<file path="src/rtl/fetch_sequencer.sv">
// Instruction fetch sequencer: reset/IRQ vector loads, opcode and operand fetch,
// and the execution-unit handshake, all on a one-hot FSM with registered outputs.
module fetch_sequencer #(
    parameter int                 ADDR_W    = 16,
    parameter logic [ADDR_W-1:0]  RESET_VEC = 16'hFFFC,
    parameter logic [ADDR_W-1:0]  IRQ_VEC   = 16'hFFFE
) (
    input  logic              clk,
    input  logic              resetn,
    output logic [ADDR_W-1:0] mem_addr,
    output logic              mem_rd,
    input  logic              mem_ready,
    input  logic [7:0]        mem_rdata,
    input  logic [1:0]        op_len,
    input  logic              irq_n,
    input  logic              irq_mask,
    output logic              exec_valid,
    input  logic              exec_ready,
    input  logic              pc_load,
    input  logic [ADDR_W-1:0] pc_load_val,
    output logic [7:0]        ir,
    output logic [15:0]       oper,
    output logic [ADDR_W-1:0] pc,
    output logic              irq_ack,
    output logic              halted
);

    typedef enum logic [9:0] {
        S_RESET   = 10'b00_0000_0001,
        S_VEC_LO  = 10'b00_0000_0010,
        S_VEC_HI  = 10'b00_0000_0100,
        S_FETCH   = 10'b00_0000_1000,
        S_OPER_LO = 10'b00_0001_0000,
        S_OPER_HI = 10'b00_0010_0000,
        S_EXEC    = 10'b00_0100_0000,
        S_IRQ_LO  = 10'b00_1000_0000,
        S_IRQ_HI  = 10'b01_0000_0000,
        S_HALT    = 10'b10_0000_0000
    } state_t;

    state_t            state;
    // FETCH spends one extra cycle with no read so op_len reflects the new ir
    logic              decode;
    logic [ADDR_W-1:0] pc_inc, vec_lo, vec_hi, jump_pc;
    logic              irq_take;

    assign pc_inc   = pc + ADDR_W'(1);
    assign vec_lo   = ADDR_W'(mem_rdata);
    assign vec_hi   = ADDR_W'({mem_rdata, pc[7:0]});
    assign jump_pc  = pc_load ? pc_load_val : pc;
    assign irq_take = !irq_n && !irq_mask;

    always_ff @(posedge clk) begin
        if (!resetn) begin
            state      <= S_RESET;
            decode     <= 1'b0;
            pc         <= '0;
            ir         <= 8'hEA;
            oper       <= '0;
            mem_rd     <= 1'b0;
            mem_addr   <= '0;
            exec_valid <= 1'b0;
            irq_ack    <= 1'b0;
            halted     <= 1'b0;
        end else begin
            irq_ack <= 1'b0;
            unique case (state)
                S_RESET: begin
                    state    <= S_VEC_LO;
                    mem_rd   <= 1'b1;
                    mem_addr <= RESET_VEC;
                end
                S_VEC_LO: if (mem_ready) begin
                    pc       <= vec_lo;
                    state    <= S_VEC_HI;
                    mem_addr <= RESET_VEC + ADDR_W'(1);
                end
                S_VEC_HI: if (mem_ready) begin
                    pc       <= vec_hi;
                    state    <= S_FETCH;
                    mem_addr <= vec_hi;
                end
                S_FETCH: begin
                    if (decode) begin
                        decode <= 1'b0;
                        case (op_len)
                            2'd0: begin
                                state      <= S_EXEC;
                                exec_valid <= 1'b1;
                            end
                            2'd3: begin
                                state  <= S_HALT;
                                halted <= 1'b1;
                            end
                            default: begin
                                state    <= S_OPER_LO;
                                mem_rd   <= 1'b1;
                                mem_addr <= pc;
                            end
                        endcase
                    end else if (mem_ready) begin
                        ir       <= mem_rdata;
                        oper     <= '0;
                        pc       <= pc_inc;
                        decode   <= 1'b1;
                        mem_rd   <= 1'b0;
                        mem_addr <= '0;
                    end
                end
                S_OPER_LO: if (mem_ready) begin
                    oper[7:0] <= mem_rdata;
                    pc        <= pc_inc;
                    if (op_len == 2'd2) begin
                        state    <= S_OPER_HI;
                        mem_addr <= pc_inc;
                    end else begin
                        state      <= S_EXEC;
                        mem_rd     <= 1'b0;
                        mem_addr   <= '0;
                        exec_valid <= 1'b1;
                    end
                end
                S_OPER_HI: if (mem_ready) begin
                    oper[15:8] <= mem_rdata;
                    pc         <= pc_inc;
                    state      <= S_EXEC;
                    mem_rd     <= 1'b0;
                    mem_addr   <= '0;
                    exec_valid <= 1'b1;
                end
                S_EXEC: if (exec_ready) begin
                    exec_valid <= 1'b0;
                    pc         <= jump_pc;
                    mem_rd     <= 1'b1;
                    if (irq_take) begin
                        state    <= S_IRQ_LO;
                        irq_ack  <= 1'b1;
                        mem_addr <= IRQ_VEC;
                    end else begin
                        state    <= S_FETCH;
                        mem_addr <= jump_pc;
                    end
                end
                S_IRQ_LO: if (mem_ready) begin
                    pc       <= vec_lo;
                    state    <= S_IRQ_HI;
                    mem_addr <= IRQ_VEC + ADDR_W'(1);
                end
                S_IRQ_HI: if (mem_ready) begin
                    pc       <= vec_hi;
                    state    <= S_FETCH;
                    mem_addr <= vec_hi;
                end
                S_HALT: begin
                    halted <= 1'b1;
                end
                default: begin
                    state    <= S_RESET;
                    mem_rd   <= 1'b0;
                    mem_addr <= '0;
                end
            endcase
        end
    end

endmodule
</file>
<file path="config.mk">
export PLATFORM = asap7
export DESIGN_NAME = fetch_sequencer
export DESIGN_NICKNAME = d
export VERILOG_FILES = /design/src/rtl/fetch_sequencer.sv
export SDC_FILE = /design/constraint.sdc
export NUM_CORES = 1
export LEC_CHECK = 0
export ABC_CLOCK_PERIOD_IN_PS = 910
export BUFFER_PORTS_ARGS = -buffer_cell BUFx2_ASAP7_75t_R
export CAP_MARGIN = 20
export CORE_ASPECT_RATIO = 0.8
export CORE_MARGIN = 0.5
export CORE_UTILIZATION = 63
export CORNER = TC
export CTS_BUF_LIST = BUFx4_ASAP7_75t_R
export CTS_CLUSTER_SIZE = 25
export DETAILED_ROUTE_END_ITERATION = 12
export PLACE_DENSITY = 0.89
export SYNTH_ARGS = -nofsm -noshare
export SYNTH_HDL_FRONTEND = slang
export SYNTH_SLANG_ARGS = --single-unit
</file>
<file path="constraint.sdc">
# times in ps, capacitances in fF
create_clock -name clk -period 910 [get_ports clk]
set_input_delay 0 -clock clk [delete_from_list [all_inputs] [get_ports clk]]
set_output_delay 0 -clock clk [all_outputs]
set_load 3 [all_outputs]
</file>
After elaboration in Yosys (flattened, before gate mapping)
Cells that the tools add are included.
{"block": "totals", "output_inout_bits": 60, "word_cells": 123, "register_bits": 71}
{"block": "op_classes", "bitwise_logic": 4, "n_eq_ne": 26, "mux": 54, "reduce_logical": 26, "add_sub_neg": 1}
{"operator": "two-way mux 16 bit", "count": 18}
{"operator": "one-hot mux 16 bit (9 select lines)", "count": 1}
{"operator": "one-hot mux 10 bit (9 select lines)", "count": 1}
{"operator": "one-hot mux 16 bit (5 select lines)", "count": 1}
{"operator": "two-way mux 10 bit", "count": 7}
{"operator": "one-hot mux 8 bit (2 select lines)", "count": 2}
{"operator": "one-hot mux 10 bit (2 select lines)", "count": 1}
{"operator": "inequality test 2 bit, second input constant", "count": 9}
{"operator": "two-way mux 1 bit", "count": 17}
{"operator": "adder 16 x 1 -> 16 bit, second input constant", "count": 1}
{"operator": "two-way mux 8 bit", "count": 2}
{"operator": "AND reduction 5 bit", "count": 3}
{"operator": "AND reduction 7 bit", "count": 2}
{"operator": "== test 10 x 1 -> 1 bit, second input constant", "count": 1}
{"operator": "== test 10 bit, second input constant", "count": 1}
{"operator": "== test 10 x 2 -> 1 bit, second input constant", "count": 1}
{"operator": "== test 10 x 3 -> 1 bit, second input constant", "count": 1}
{"operator": "== test 10 x 4 -> 1 bit, second input constant", "count": 1}
{"operator": "== test 10 x 5 -> 1 bit, second input constant", "count": 1}
{"operator": "== test 10 x 6 -> 1 bit, second input constant", "count": 1}
{"operator": "== test 10 x 7 -> 1 bit, second input constant", "count": 1}
{"operator": "== test 10 x 8 -> 1 bit, second input constant", "count": 1}
{"operator": "== test 10 x 9 -> 1 bit, second input constant", "count": 1}
{"operator": "AND reduction 3 bit", "count": 3}
{"operator": "18 further kinds", "count": 33}

Logic depth before layout (Yosys ltp)
Gate-level depths: netlist of run 1.
{"block": "logic_depth", "word_depth": 5, "mapped_depth": 9, "depth_no_buf": 6}

Worst setup path before layout of run 1
Ideal clock, no wire load.
{"block": "synth_timing", "path_type": "reg-to-reg", "start": "register state[3]", "end": "register pc[10]", "arrival_ps": 303.3, "stages_incl_launch_ff": 9, "required_ps": 889.9, "period_less_slack_ps": 323.5, "path_buffers": 2, "setup_slack_ps": 586.5, "setup_time_ps": 20.1, "cell_sequence": "DFFHQNx1 -> AND4x2 -> AND4x1 -> BUFx6f -> OR4x2 -> AOI21x1 -> BUFx3 -> NAND2x2 -> OA211x2"}
{"block": "synth_between", "elab_chain_len": 4}
{"element": "start, declared", "line_no": "41", "source": "state_t state;"}
{"element": "start signal, assigned", "line_no": "55", "source": "state <= S_RESET;"}
{"element": "start signal, assigned", "line_no": "69", "source": "state <= S_VEC_LO;"}
{"element": "start signal, assigned", "line_no": "75", "source": "state <= S_VEC_HI;"}
{"element": "== test 10 x 9 -> 1 bit, or another cell as far along", "line_no": "67", "source": "unique case (state)"}
{"element": "OR reduction 2 bit (no line)"}
{"element": "nonzero test 5 bit (no line) or inequality test 2 x 1 -> 1 bit (tied branches)"}
{"element": "AND reduction 5 bit (no line)"}
{"element": "end signal, assigned", "line_no": "74", "source": "pc <= vec_lo;"}
{"element": "end signal, assigned", "line_no": "79", "source": "pc <= vec_hi;"}
{"element": "end signal, assigned", "line_no": "104", "source": "pc <= pc_inc;"}
{"element": "end, declared", "line_no": "23", "source": "output logic [ADDR_W-1:0] pc,"}
Several ways; a longest one is shown, not always the timed one.
A chain may end at the register's enable or synchronous reset.

Worst setup path after layout of run 1
{"block": "layout_timing", "start": "register state[2]", "end": "register pc[14]"}
The elaborated chain is that of the path after synthesis.

==> metrics.md, run 1 <==
| Metric | Value |
|---|---|
| Die extent in y | `10.3 µm` |
| Count leader, synth | `INVx1` |
| CTS buffer count | `9` |
| Sink Count | `71` |
| Root buffer cell | `BUFx4` |
| DP Cell Count | `691` |
| Die Wd | `12.7 µm` |
| Worst Path Required | `964 ps` |
| Peak Freq | `2040 MHz` |
| Nets | `696` |
| Total of max-cap violations | `0` |
| Top cells by count, synth | `INVx1 (77), DFFHQNx1 (71), AND2x2 (49)` |
| M3 wire length | `808 µm` |
| Min-delay worst type | `input port to flop` |
| Core Region | `107 µm²` |
| Post-synthesis sequential area ratio | `30.2%` |
| Async SR Flop Fraction | `0%` |
| Fin crit period | `490 ps` |
| Synth top area cells | `DFFHQNx1 (30%), AND2x2 (6.2%), OA21x2 (5.7%)` |
| Setup TNS | `0 ps` |
| Worst-path clk slew | `25 ps` |
| Post-synth top area share | `30.2%` |
| Input/output buffers | `92` |
| Final setup fails | `0` |
| Clock Skew | `4.15 ps` |
| WL per Instance | `2.29 µm` |
| Cell variety after synth | `44` |
| H-tree levels | `3` |
| Lkg Pwr | `78.7 nW` |
| Final core occ | `73.2%` |
| Postcts setup bufs | `0` |
| Non-filler instance count after layout | `736` |
| Final Hold Vio Count | `0` |
| Post-route DRC | `0` |
| Synth Warn # | `1` |
| Slowest-stage cell, CP | `AND4x1` |
| Share of cells above drive strength 1 | `45.8%` |
| ANT nets after route | `0` |
| R2r startpoint | `state[2]$_SDFFE_PN0P_` |
| Run status | `finished, final reports clean` |
| GR Util All Layers | `15.7%` |
| DR vias/cell | `8.12` |
| Vias | `5977` |
| Total wire length | `1690 µm` |
| DRT Pass-1 Iters | `4` |
| Total power | `319 µW` |
| Starting DRC count in detailed routing | `209` |
| Primary FF master, synth | `DFFHQNx1` |
| Tightest Pin Transition | `281 ps` |
| Total gr overflow | `0` |
| Total die area | `131 µm²` |
| Post-Syn Instances | `562` |
| Crit Path Class | `flop to flop` |
| Max VDD drop | `0.00113 V` |
| Largest stage delay, worst path | `140 ps` |
| Layout area overhead | `13.7%` |
| I/O pins | `93` |
| Area leader, netlist | `DFFHQNx1` |
| Row count | `34` |
| Placer Congestion | `0.577` |
| First-pass GRT wire length | `2620 µm` |
| Synth Net Count | `595` |
| Post-Syn Area | `68.6 µm²` |
| HP Start | `pc_load_val[7]` |
| CTS max path bufs | `2` |
| CP startpoint kind | `flop` |
| Largest net degree at the start of global routing | `64` |
| Vias in the first global route | `5355` |
| Rel. slew slack | `12.1%` |
| Crit end category | `flop` |
| Pins Over Slew Limit | `0` |
| Clock latency on the worst-skew pair | `66 ps` |
| Antenna diode count | `0` |
| Crit path DAT | `544 ps` |
| Crit-path max FO | `33` |
| M4 Routed Length | `300 µm` |
| Hold path depth | `4` |
| Pwr dens | `4080 nW/µm²` |
| RSZ-0062 raised after global routing | `no` |
| Syn avg cell area | `0.122 µm²` |
| Cell Chain, Critical Path | `AND4x2, AND4x1, NOR3x2, AOI21x1, NAND2x2, AOI221x1, BUFx2` |
| Initial Util | `64.4%` |
| Reg2reg path depth | `7` |
| Final worst path period share | `53.9%` |
| Setup crit start | `state[2]$_SDFFE_PN0P_` |
| CTS tree | `done` |
| #FFs+latches synth | `71` |
| M2 Wirelength | `533 µm` |
| Post-detail-place hpwl | `1170 µm` |
==> path summary, 6_finish.rpt <==
kind	end	slack (ps)
setup / recovery	pc[14]$_SDFFE_PN0P_	420
hold / removal	mem_addr[7]$_SDFFE_PN0P_	2
setup reg to reg	pc[14]$_SDFFE_PN0P_	420
hold reg to reg	mem_addr[3]$_SDFFE_PN0P_	52
==> layout by cell type, fill, tap and decap left out, types with 3 or more instances in the layout <==
cell	count
BUFx2	121
INVx1	77
DFFHQNx1	71
AND2x2	49
AO21x1	44
OA21x2	38
OA211x2	28
NOR2x1	23
OR3x1	21
AO32x1	18
NAND2x1	17
AO221x1	15
OR2x2	14
AND4x1	13
AND3x1	12
AO22x1	9
BUFx4	9
XNOR2x2	8
OR4x1	8
AOI21x1	8
AND4x2	7
AO222x2	6
OAI22x1	6
AND5x1	5
NOR3x2	3
AOI211x1	3
OAI21x1	3
AOI22x1	3
==> power breakdown <==
part / switching (mW) / internal, mW
Sequential: 0.0110 / 0.116
Combinational: 0.0697 / 0.0622
Clock: 0.0377 / 0.0215
Total: 0.118 / 0.200
==> layer usage <==
| metal | global-route usage [%] | part of all wire, % | vias to the layer above |
|---|---|---|---|
| M1 | - | - | 2225 |
| M2 | 36.3 | 32 | 3044 |
| M3 | 30.3 | 48 | 633 |
| M4 | 6.78 | 18 | 75 |
| M5 | 3.19 | 2.6 | 0 |
| M6 | 0 | 0 | 0 |
| M7 | 0 | 0 | - |
==> logic make-up (layout without fill, tap and decap cells) <==
kind of cell	count (synthesis)	count (layout)	share of synthesized area [%]
compound gates	188	188	31.7
xor+xnor	11	11	2.59
buf+inv	109	215	9.29
flops	71	71	30.2
simple gates	183	183	26.2
==> worst max-delay path: cells and delay by family, from the launching register on <==
kind	cells	cell delay, ps
AND/OR/NAND/NOR	4	281
flip-flops	1	89
AO/OA/AOI/OAI	2	69
buffers and inverters	1	25
==> registers in the layout, summed over array words and instances (netlist names) <==
signal	cells
mem_rd	1
state	10
exec_valid	1
pc	16
ir	8
oper	16
irq_ack	1
mem_addr	16
halted	1
decode	1
==> through the flow <==
step,cell area (µm²),setup WS (ps),hold slack (ps)
floorplan,68.6,587,1.85
global placement,74.4,454,21.1
detailed placement,74.4,444,21.3
CTS,77.7,434,0.411
global route,78.0,408,0.349
finish,78.0,420,2.21
==> cell type report <==
| type | count | area, µm² |
|---|---|---|
| tap | 68 | 1.98 |
| multi-input combinational | 382 | 41.5 |
| fill | 550 | 28.6 |
| inverter | 77 | 3.37 |
| clock buffer | 9 | 0.919 |
| timing repair buffer | 122 | 8.91 |
| sequential | 71 | 20.7 |
| clock inverter | 7 | 0.598 |
==> repair_timing <==
| item | 4_1_cts | 5_1_grt |
|---|---|---|
| hold buffers | 25 | 4 |
| gates resized for setup | 0 | 0 |
| hold endpoints to repair | 33 | 4 |
No activity file was read; power rests on OpenSTA's default activity.
==> run 2, diff against run 1 <==
==> config.mk (replaced) <==
export PLATFORM = asap7
export DESIGN_NAME = fetch_sequencer
export DESIGN_NICKNAME = d
export VERILOG_FILES = /design/src/rtl/fetch_sequencer.sv
export SDC_FILE = /design/constraint.sdc
export NUM_CORES = 1
export LEC_CHECK = 0
export ABC_AREA = 1
export ABC_CLOCK_PERIOD_IN_PS = 465
export BUFFER_PORTS_ARGS = -buffer_cell BUFx2_ASAP7_75t_R
export CAP_MARGIN = 20
export CORE_ASPECT_RATIO = 0.8
export CORE_MARGIN = 0.5
export CORE_UTILIZATION = 60
export CORNER = TC
export CTS_BUF_LIST = BUFx4_ASAP7_75t_R
export CTS_CLUSTER_SIZE = 25
export DETAILED_ROUTE_END_ITERATION = 12
export PLACE_DENSITY = 0.84
export SYNTH_ARGS = -nofsm -noshare
export SYNTH_HDL_FRONTEND = slang
export SYNTH_SLANG_ARGS = --single-unit
==> constraint.sdc (replaced) <==
# times in ps, capacitances in fF
create_clock -name clk -period 465 [get_ports clk]
set_input_delay 0 -clock clk [delete_from_list [all_inputs] [get_ports clk]]
set_output_delay 0 -clock clk [all_outputs]
set_load 3 [all_outputs]
==> run 2 against run 1 <==
  * Via count up 13%
  * First-iteration DRC count down 52%
  * Area after synthesis up 25%
  * Total power rose to 3.0 times the previous value
  * Maximum frequency up 21%
  * Sequential share of layout area down 5.2 points
  * Register-to-register slack worse by 360 ps
  * Final area up 25%
  * Critical path type unchanged
  * Largest cell class unchanged
  * Highest routed layer unchanged
==> metrics.md, run 2 <==
| Metric | Value |
|---|---|
| Total wire length | `1910 µm (+13%)` |
| Most frequent cells in the layout | `BUFx2 (119), INVx1 (113), NOR2x1 (112)` |
| Peak Freq | `2470 MHz (+21%)` |
| Initial Util | `61.1% (-3.3 points)` |
| Synth Net Count | `787 (+32%)` |
| Lkg Pwr | `88.4 nW (+12%)` |
| GR Util All Layers | `14.2% (-1.4 points)` |
| Post-synth top area share | `24.2% (-6.0 points)` |
| First-pass GRT wire length | `3040 µm (+16%)` |
| Worst Path Required | `528 ps (-435 ps)` |
| CTS tree | `done` |
| Crit end category | `flop` |
| Crit path DAT | `469 ps (-75 ps)` |
| CP startpoint kind | `flop` |
| Max VDD drop | `0.00381 V (+240%)` |
| Top cells by count, synth | `INVx1 (114), NOR2x1 (112), NAND2x1 (103)` |
| HP Start | `irq_n` |
| Clock Skew | `5.33 ps (+1.18 ps)` |
| Total power | `950 µW (+200%)` |
| # fillers | `739 (+34%)` |
| Crit Path Class | `flop to flop` |
| Area leader, netlist | `DFFHQNx1` |
| WL per Instance | `2.02 µm (-12%)` |
| Total gr overflow | `0 (unchanged)` |
| Row count | `39 (+15%)` |
| Setup crit start | `state[3]$_SDFFE_PN0P_` |
| Register area | `20.7 µm² (unchanged)` |
| Post-synthesis sequential area ratio | `24.2% (-6.0 points)` |
| Reg2reg path depth | `9 (+2)` |
| Share of cells above drive strength 1 | `27.9% (-18 points)` |
| Run status | `finished, final reports clean` |
| Post-route DRC | `0 (unchanged)` |
| Sink Count | `71 (unchanged)` |
| Hold path depth | `7 (+3)` |
| Rel. slew slack | `49.3% (+37 points)` |
| Flop-to-flop setup slack | `60 ps (-360 ps)` |
| Tightest Pin Transition | `162 ps (-119 ps)` |
| Starting DRC count in detailed routing | `100 (-52%)` |
| DRT Pass-1 Iters | `3 (-1)` |
| Synth top area cells | `DFFHQNx1 (24%), NOR2x1 (11%), NAND2x1 (11%)` |
| Largest net degree at the start of global routing | `33 (-48%)` |
| Worst-path clk slew | `29 ps (+4 ps)` |
| Final core occ | `69.5% (-3.7 points)` |
| Cell variety after synth | `33 (-25%)` |
| Pwr dens | `9780 nW/µm² (+140%)` |
| ANT nets after route | `0 (unchanged)` |
| Layout area overhead | `13.7% (about the same)` |
| H-tree levels | `3 (unchanged)` |
| Core Region | `140 µm² (+31%)` |
| Fin crit period | `405 ps (-85.0 ps)` |
| Post-detail-place hpwl | `1450 µm (+24%)` |
| I/O pins | `93 (unchanged)` |
| Total of max-cap violations | `0 (unchanged)` |
| Final setup fails | `0 (unchanged)` |
| Antenna diode count | `0 (unchanged)` |
| Synth Warn # | `1 (unchanged)` |
| Placer Congestion | `0.596 (+3.3%)` |
| RSZ-0062 raised after global routing | `no` |
| Postcts setup bufs | `0 (unchanged)` |
| DR vias/cell | `7.15 (-12%)` |
| Final worst path period share | `87.2% (+33 points)` |
| CTS max path bufs | `2 (unchanged)` |
| Multi-input logic area | `57.0 µm² (+37%)` |
| Vias | `6764 (+13%)` |
| Async SR Flop Fraction | `0% (unchanged)` |
| Total die area | `168 µm² (+28%)` |
| Pins Over Slew Limit | `0 (unchanged)` |
| Root buffer cell | `BUFx4` |
| #FFs+latches synth | `71 (unchanged)` |
| Post-Syn Area | `85.5 µm² (+25%)` |
| Commonest non-fill, non-tap cell in the layout | `BUFx2` |
| Die extent in y | `11.7 µm (+13%)` |
| Nets | `896 (+29%)` |
| Vias in the first global route | `6291 (+17%)` |
| Post-Syn Instances | `754 (+34%)` |
| Clock latency on the worst-skew pair | `68 ps (+2 ps)` |
| Final Hold Vio Count | `0 (unchanged)` |
| R2r startpoint | `state[3]$_SDFFE_PN0P_` |
| Primary FF master, synth | `DFFHQNx1` |
| Biggest registers after layout | `mem_addr (16), oper (16), pc (16)` |
| Crit-path max FO | `13 (-61%)` |
| Min-delay worst type | `input port to flop` |
| R2r endpoint | `mem_addr[3]$_SDFFE_PN0P_` |
| Worst hold endpoint | `mem_addr[0]$_SDFFE_PN0P_` |
| CTS buffer count | `9 (unchanged)` |
| Die Wd | `14.3 µm (+13%)` |
| Setup TNS | `0 ps (unchanged)` |
| Syn avg cell area | `0.113 µm² (-7.1%)` |
| Post-CTS Resized | `0 (unchanged)` |
| Count leader, synth | `INVx1` |
| Input/output buffers | `92 (unchanged)` |
==> run 2: worst max path at each step <==
stage	end	slack, ps	cells past startpoint
2_1_floorplan	pc[11]$_SDFFE_PN0P_	125	11
3_3_place_gp	mem_addr[8]$_SDFFE_PN0P_	72	9
3_5_place_dp	mem_addr[7]$_SDFFE_PN0P_	64	9
4_1_cts	mem_addr[3]$_SDFFE_PN0P_	63	9
5_1_grt	mem_addr[3]$_SDFFE_PN0P_	44	9
6_report	mem_addr[3]$_SDFFE_PN0P_	60	9
==> run 2: stage by stage <==
stage	setup WS [ps]	std cells	area [µm²]	hold WS, ps
2_1_floorplan	125	754	85.5	2.57
3_3_place_gp	71.9	903	92.9	27.6
3_5_place_dp	63.7	903	92.9	27.5
4_1_cts	62.8	946	97.2	0.582
5_1_grt	44.0	946	97.2	0.454
6_report	59.7	946	97.2	2.49
==> run 2: timing repair <==
action | in CTS | in global routing
endpoints found under the setup margin | 0 | 0
hold buffers | 27 | 0
endpoints found under the hold margin | 44 | 0
==> run 2: area by class of cell <==
class,count,area share (%)
clock buffers,9,0.945
clock inverters,7,1.46
inverters,120,5.57
multi-input cells,533,58.6
flip-flops and latches,71,21.3
well taps,78,2.34
repair buffers,128,9.74
==> run 2: worst max-delay path, cell delays in order (launching register included) <==
cell and delay (ps):
DFFHQNx1 81, NAND2x2 20, NOR2x2 33, NAND3x2 27, NOR2x1 27, NOR2x1 31
NAND3x1 77, INVx2 55, NAND2x1 31, AOI21x1 12
==> run 2: where the power goes <==
part	total [mW]	switching [mW]	internal, mW	leakage, nW
combinational	0.544	0.342	0.202	70.7
clock	0.129	0.0839	0.0455	2.05
sequential	0.276	0.0381	0.238	15.7
total	0.950	0.464	0.485	88.4
==> run 2: cells by family after synthesis <==
kind of cell	Yosys count	share of synthesized area, %
buf+inv	150	9.12
simple gates	328	39.3
xor+xnor	10	1.88
flops	71	24.2
compound gates	195	25.5
==> run 2: per-layer routing <==
metal	routed length (µm)	up-vias	track usage, %	share of wire, %
M1	-	2607	-	-
M2	691	3602	32.4	36
M3	941	482	29.3	49
M4	228	73	3.92	12
M5	50	0	3.43	2.6
M6	0	0	0	0
M7	0	-	0	0
==> run 3, diff against run 2 <==
--- a/config.mk
+++ b/config.mk
@@ -5,13 +5,12 @@
 export SDC_FILE = /design/constraint.sdc
 export NUM_CORES = 1
 export LEC_CHECK = 0
-export ABC_AREA = 1
 export ABC_CLOCK_PERIOD_IN_PS = 465
 export BUFFER_PORTS_ARGS = -buffer_cell BUFx2_ASAP7_75t_R
 export CAP_MARGIN = 20
 export CORE_ASPECT_RATIO = 0.8
 export CORE_MARGIN = 0.5
-export CORE_UTILIZATION = 60
+export CORE_UTILIZATION = 59
 export CORNER = TC
 export CTS_BUF_LIST = BUFx4_ASAP7_75t_R
 export CTS_CLUSTER_SIZE = 25
==> run 3 against run 2 <==
  * Combinational power shrank 52%
  * Total power shrank 34%
  * First-iteration DRC count increased by 48%
  * Sequential cell count unchanged
  * Clock-buffer cell count unchanged
  * Critical path type unchanged
==> metrics.md, run 3 (synthesized netlist as in run 1, its figures left out) <==
| Metric | Value |
|---|---|
| Pwr dens | `7960 nW/µm² (-19%)` |
| ANT nets after route | `0 (unchanged)` |
| Min-delay worst type | `input port to flop` |
| CP startpoint kind | `flop` |
| Vias | `6015 (-11%)` |
| WL per Instance | `2.24 µm (+11%)` |
| Multi-input logic area | `41.5 µm² (-27%)` |
| Lkg Pwr | `79.8 nW (-9.7%)` |
| Die Wd | `13.1 µm (-9.0%)` |
| Register area | `20.7 µm² (unchanged)` |
| Total wire length | `1660 µm (-13%)` |
| Rel. slew slack | `44.1% (-5.2 points)` |
| Most frequent cells in the layout | `BUFx2 (121), INVx1 (77), DFFHQNx1 (71)` |
| Run status | `finished, final reports clean` |
| DP Cell Count | `697 (-23%)` |
| Clock Skew | `5.08 ps (-0.250 ps)` |
| Commonest non-fill, non-tap cell in the layout | `BUFx2` |
| # fillers | `602 (-19%)` |
| Total gr overflow | `0 (unchanged)` |
| Layout area overhead | `14.8%` |
| Setup TNS | `0 ps (unchanged)` |
| Post-CTS Resized | `0 (unchanged)` |
| M2 GRT Util | `35.9% (+3.5 points)` |
| CTS tree | `done` |
| CTS buffer count | `9 (unchanged)` |
| Tightest Pin Transition | `179 ps (+16.7 ps)` |
| Total of max-cap violations | `0 (unchanged)` |
| Total die area | `139 µm² (-17%)` |
| P_int | `393 µW (-19%)` |
| Crit end category | `flop` |
| Core Region | `113 µm² (-19%)` |
| Sink Count | `71 (unchanged)` |
| First-pass GRT wire length | `2590 µm (-15%)` |
| Final Hold Vio Count | `0 (unchanged)` |
| CTS max path bufs | `2 (unchanged)` |
| Non-filler instance count after layout | `742 (-22%)` |
| Peak Freq | `2380 MHz (-3.4%)` |
| Share of cells above drive strength 1 | `46.1% (+18 points)` |
| M3 usage | `29.5% (+0.17 points)` |
| Max VDD drop | `0.00273 V (-28%)` |
| Vias in the first global route | `5351 (-15%)` |
| Placement Cell Area | `74.9 µm² (-19%)` |
| Input/output buffers | `92 (unchanged)` |
| Sw frac | `37.3% (-12 points)` |
| Antenna diode count | `0 (unchanged)` |
| Clock latency on the worst-skew pair | `66 ps (-2 ps)` |
| Initial Util | `60.6% (-0.56 points)` |
| Worst Path Required | `518 ps (-10 ps)` |
| Final setup fails | `0 (unchanged)` |
| Worst-path clk slew | `26 ps (-3 ps)` |
| Root buffer cell | `BUFx4` |
| Worst hold slack | `1.13 ps (-1.35 ps)` |
| Grt peak-use layer | `M2` |
| GR Layer Usage M4 | `4.08% (+0.16 points)` |
| Combinational group share of total power | `41.2% (-16 points)` |
| Seq pwr share | `39.6% (+10 points)` |
| Post-detail-place hpwl | `1190 µm (-17%)` |
| Crit Path Class | `flop to flop` |
| GR Util All Layers | `14.9% (+0.70 points)` |
| RSZ-0062 raised after global routing | `no` |
| Clk network pwr share | `19.2% (+5.6 points)` |
| Nets | `700 (-22%)` |
| Post-route DRC | `0 (unchanged)` |
| Biggest registers after layout | `mem_addr (16), oper (16), pc (16)` |
| Crit-path max FO | `21 (+8)` |
| DR vias/cell | `8.11 (+13%)` |
| Die extent in y | `10.6 µm (-8.8%)` |
| Final worst path period share | `90.2% (+3.1 points)` |
| H-tree levels | `3 (unchanged)` |
| Design area | `78.8 µm² (-19%)` |
| Crit path DAT | `473 ps (+4 ps)` |
| Fin crit period | `420 ps (+14.3 ps)` |
| I/O pins | `93 (unchanged)` |
| Placer Congestion | `0.593 (-0.59%)` |
| Largest net degree at the start of global routing | `63 (+91%)` |
| Pins Over Slew Limit | `0 (unchanged)` |
| Starting DRC count in detailed routing | `148 (+48%)` |
| DRT Pass-1 Iters | `4 (+1)` |
| Row count | `35 (-10%)` |
| Net load switching power | `234 µW (-50%)` |
run 3: cell types whose count changed in the layout (fill, tap and decap cells not counted), moves of 26 or more:
cell	delta
OAI21x1	-46
NAND3x1	-26
NAND2x1	-86
INVx1	-36
NOR2x1	-89
OA211x2	+28
AOI21x1	-52
run 3: worst paths after layout:
check / startpoint / depth (start not counted) / slack [ps] / end
max: state[7]$_SDFFE_PN0P_ / 8 / 45 / pc[9]$_SDFFE_PN0P_
min reg2reg: mem_addr[2]$_SDFFE_PN0P_ / 1 / 52 / mem_addr[2]$_SDFFE_PN0P_
min: mem_rdata[1] / 4 / 1 / oper[1]$_SDFFE_PN0P_
max reg2reg: state[7]$_SDFFE_PN0P_ / 8 / 45 / pc[9]$_SDFFE_PN0P_
run 3: final cells by class:
class / count / share of cell area [%]
clock buffer: 9 / 1.17
clock inverter: 7 / 1.13
inverter: 77 / 4.28
multi-input combinational: 382 / 52.7
sequential: 71 / 26.3
tap: 70 / 2.59
timing repair buffer: 126 / 11.8
run 3: worst max-delay path, stage by stage, from the launching register on:
cell and delay, ps:
DFFHQNx1 85, AND4x2 55, AND4x2 66, OR3x1 85, AO32x1 42, AOI21x1 10, BUFx2 21, AOI221x1 13
BUFx2 23
run 3: metal layers:
layer	share of wire, %	routed length (µm)
M2	33	553
M3	47	788
M4	17	279
M5	2.5	42
M6	0	0
M7	0	0
run 3: power groups by stage:
stage	Sequential [mW]	Combinational (mW)	Clock, mW
floorplan	0.253	0.202	0
global placement	0.255	0.249	0
detailed placement	0.256	0.251	0
CTS	0.248	0.257	0.121
global route	0.250	0.268	0.126
finish	0.248	0.259	0.120
run 3: through the flow:
step | util, % | setup WS (ps) | total power, mW
after floorplan | - | 142 | 0.455
after global placement | 66.1 | 71.2 | 0.505
after detailed placement | 66.1 | 67.4 | 0.507
after CTS | 69.4 | 55.6 | 0.625
after global routing | 69.5 | 38.6 | 0.644
final | 69.5 | 45.4 | 0.627
run 3: what timing repair did:
action | CTS | global route
endpoints found under the hold margin | 32 | 2
hold buffers | 27 | 2
endpoints found under the setup margin | 0 | 0
setup buffers | 0 | 0
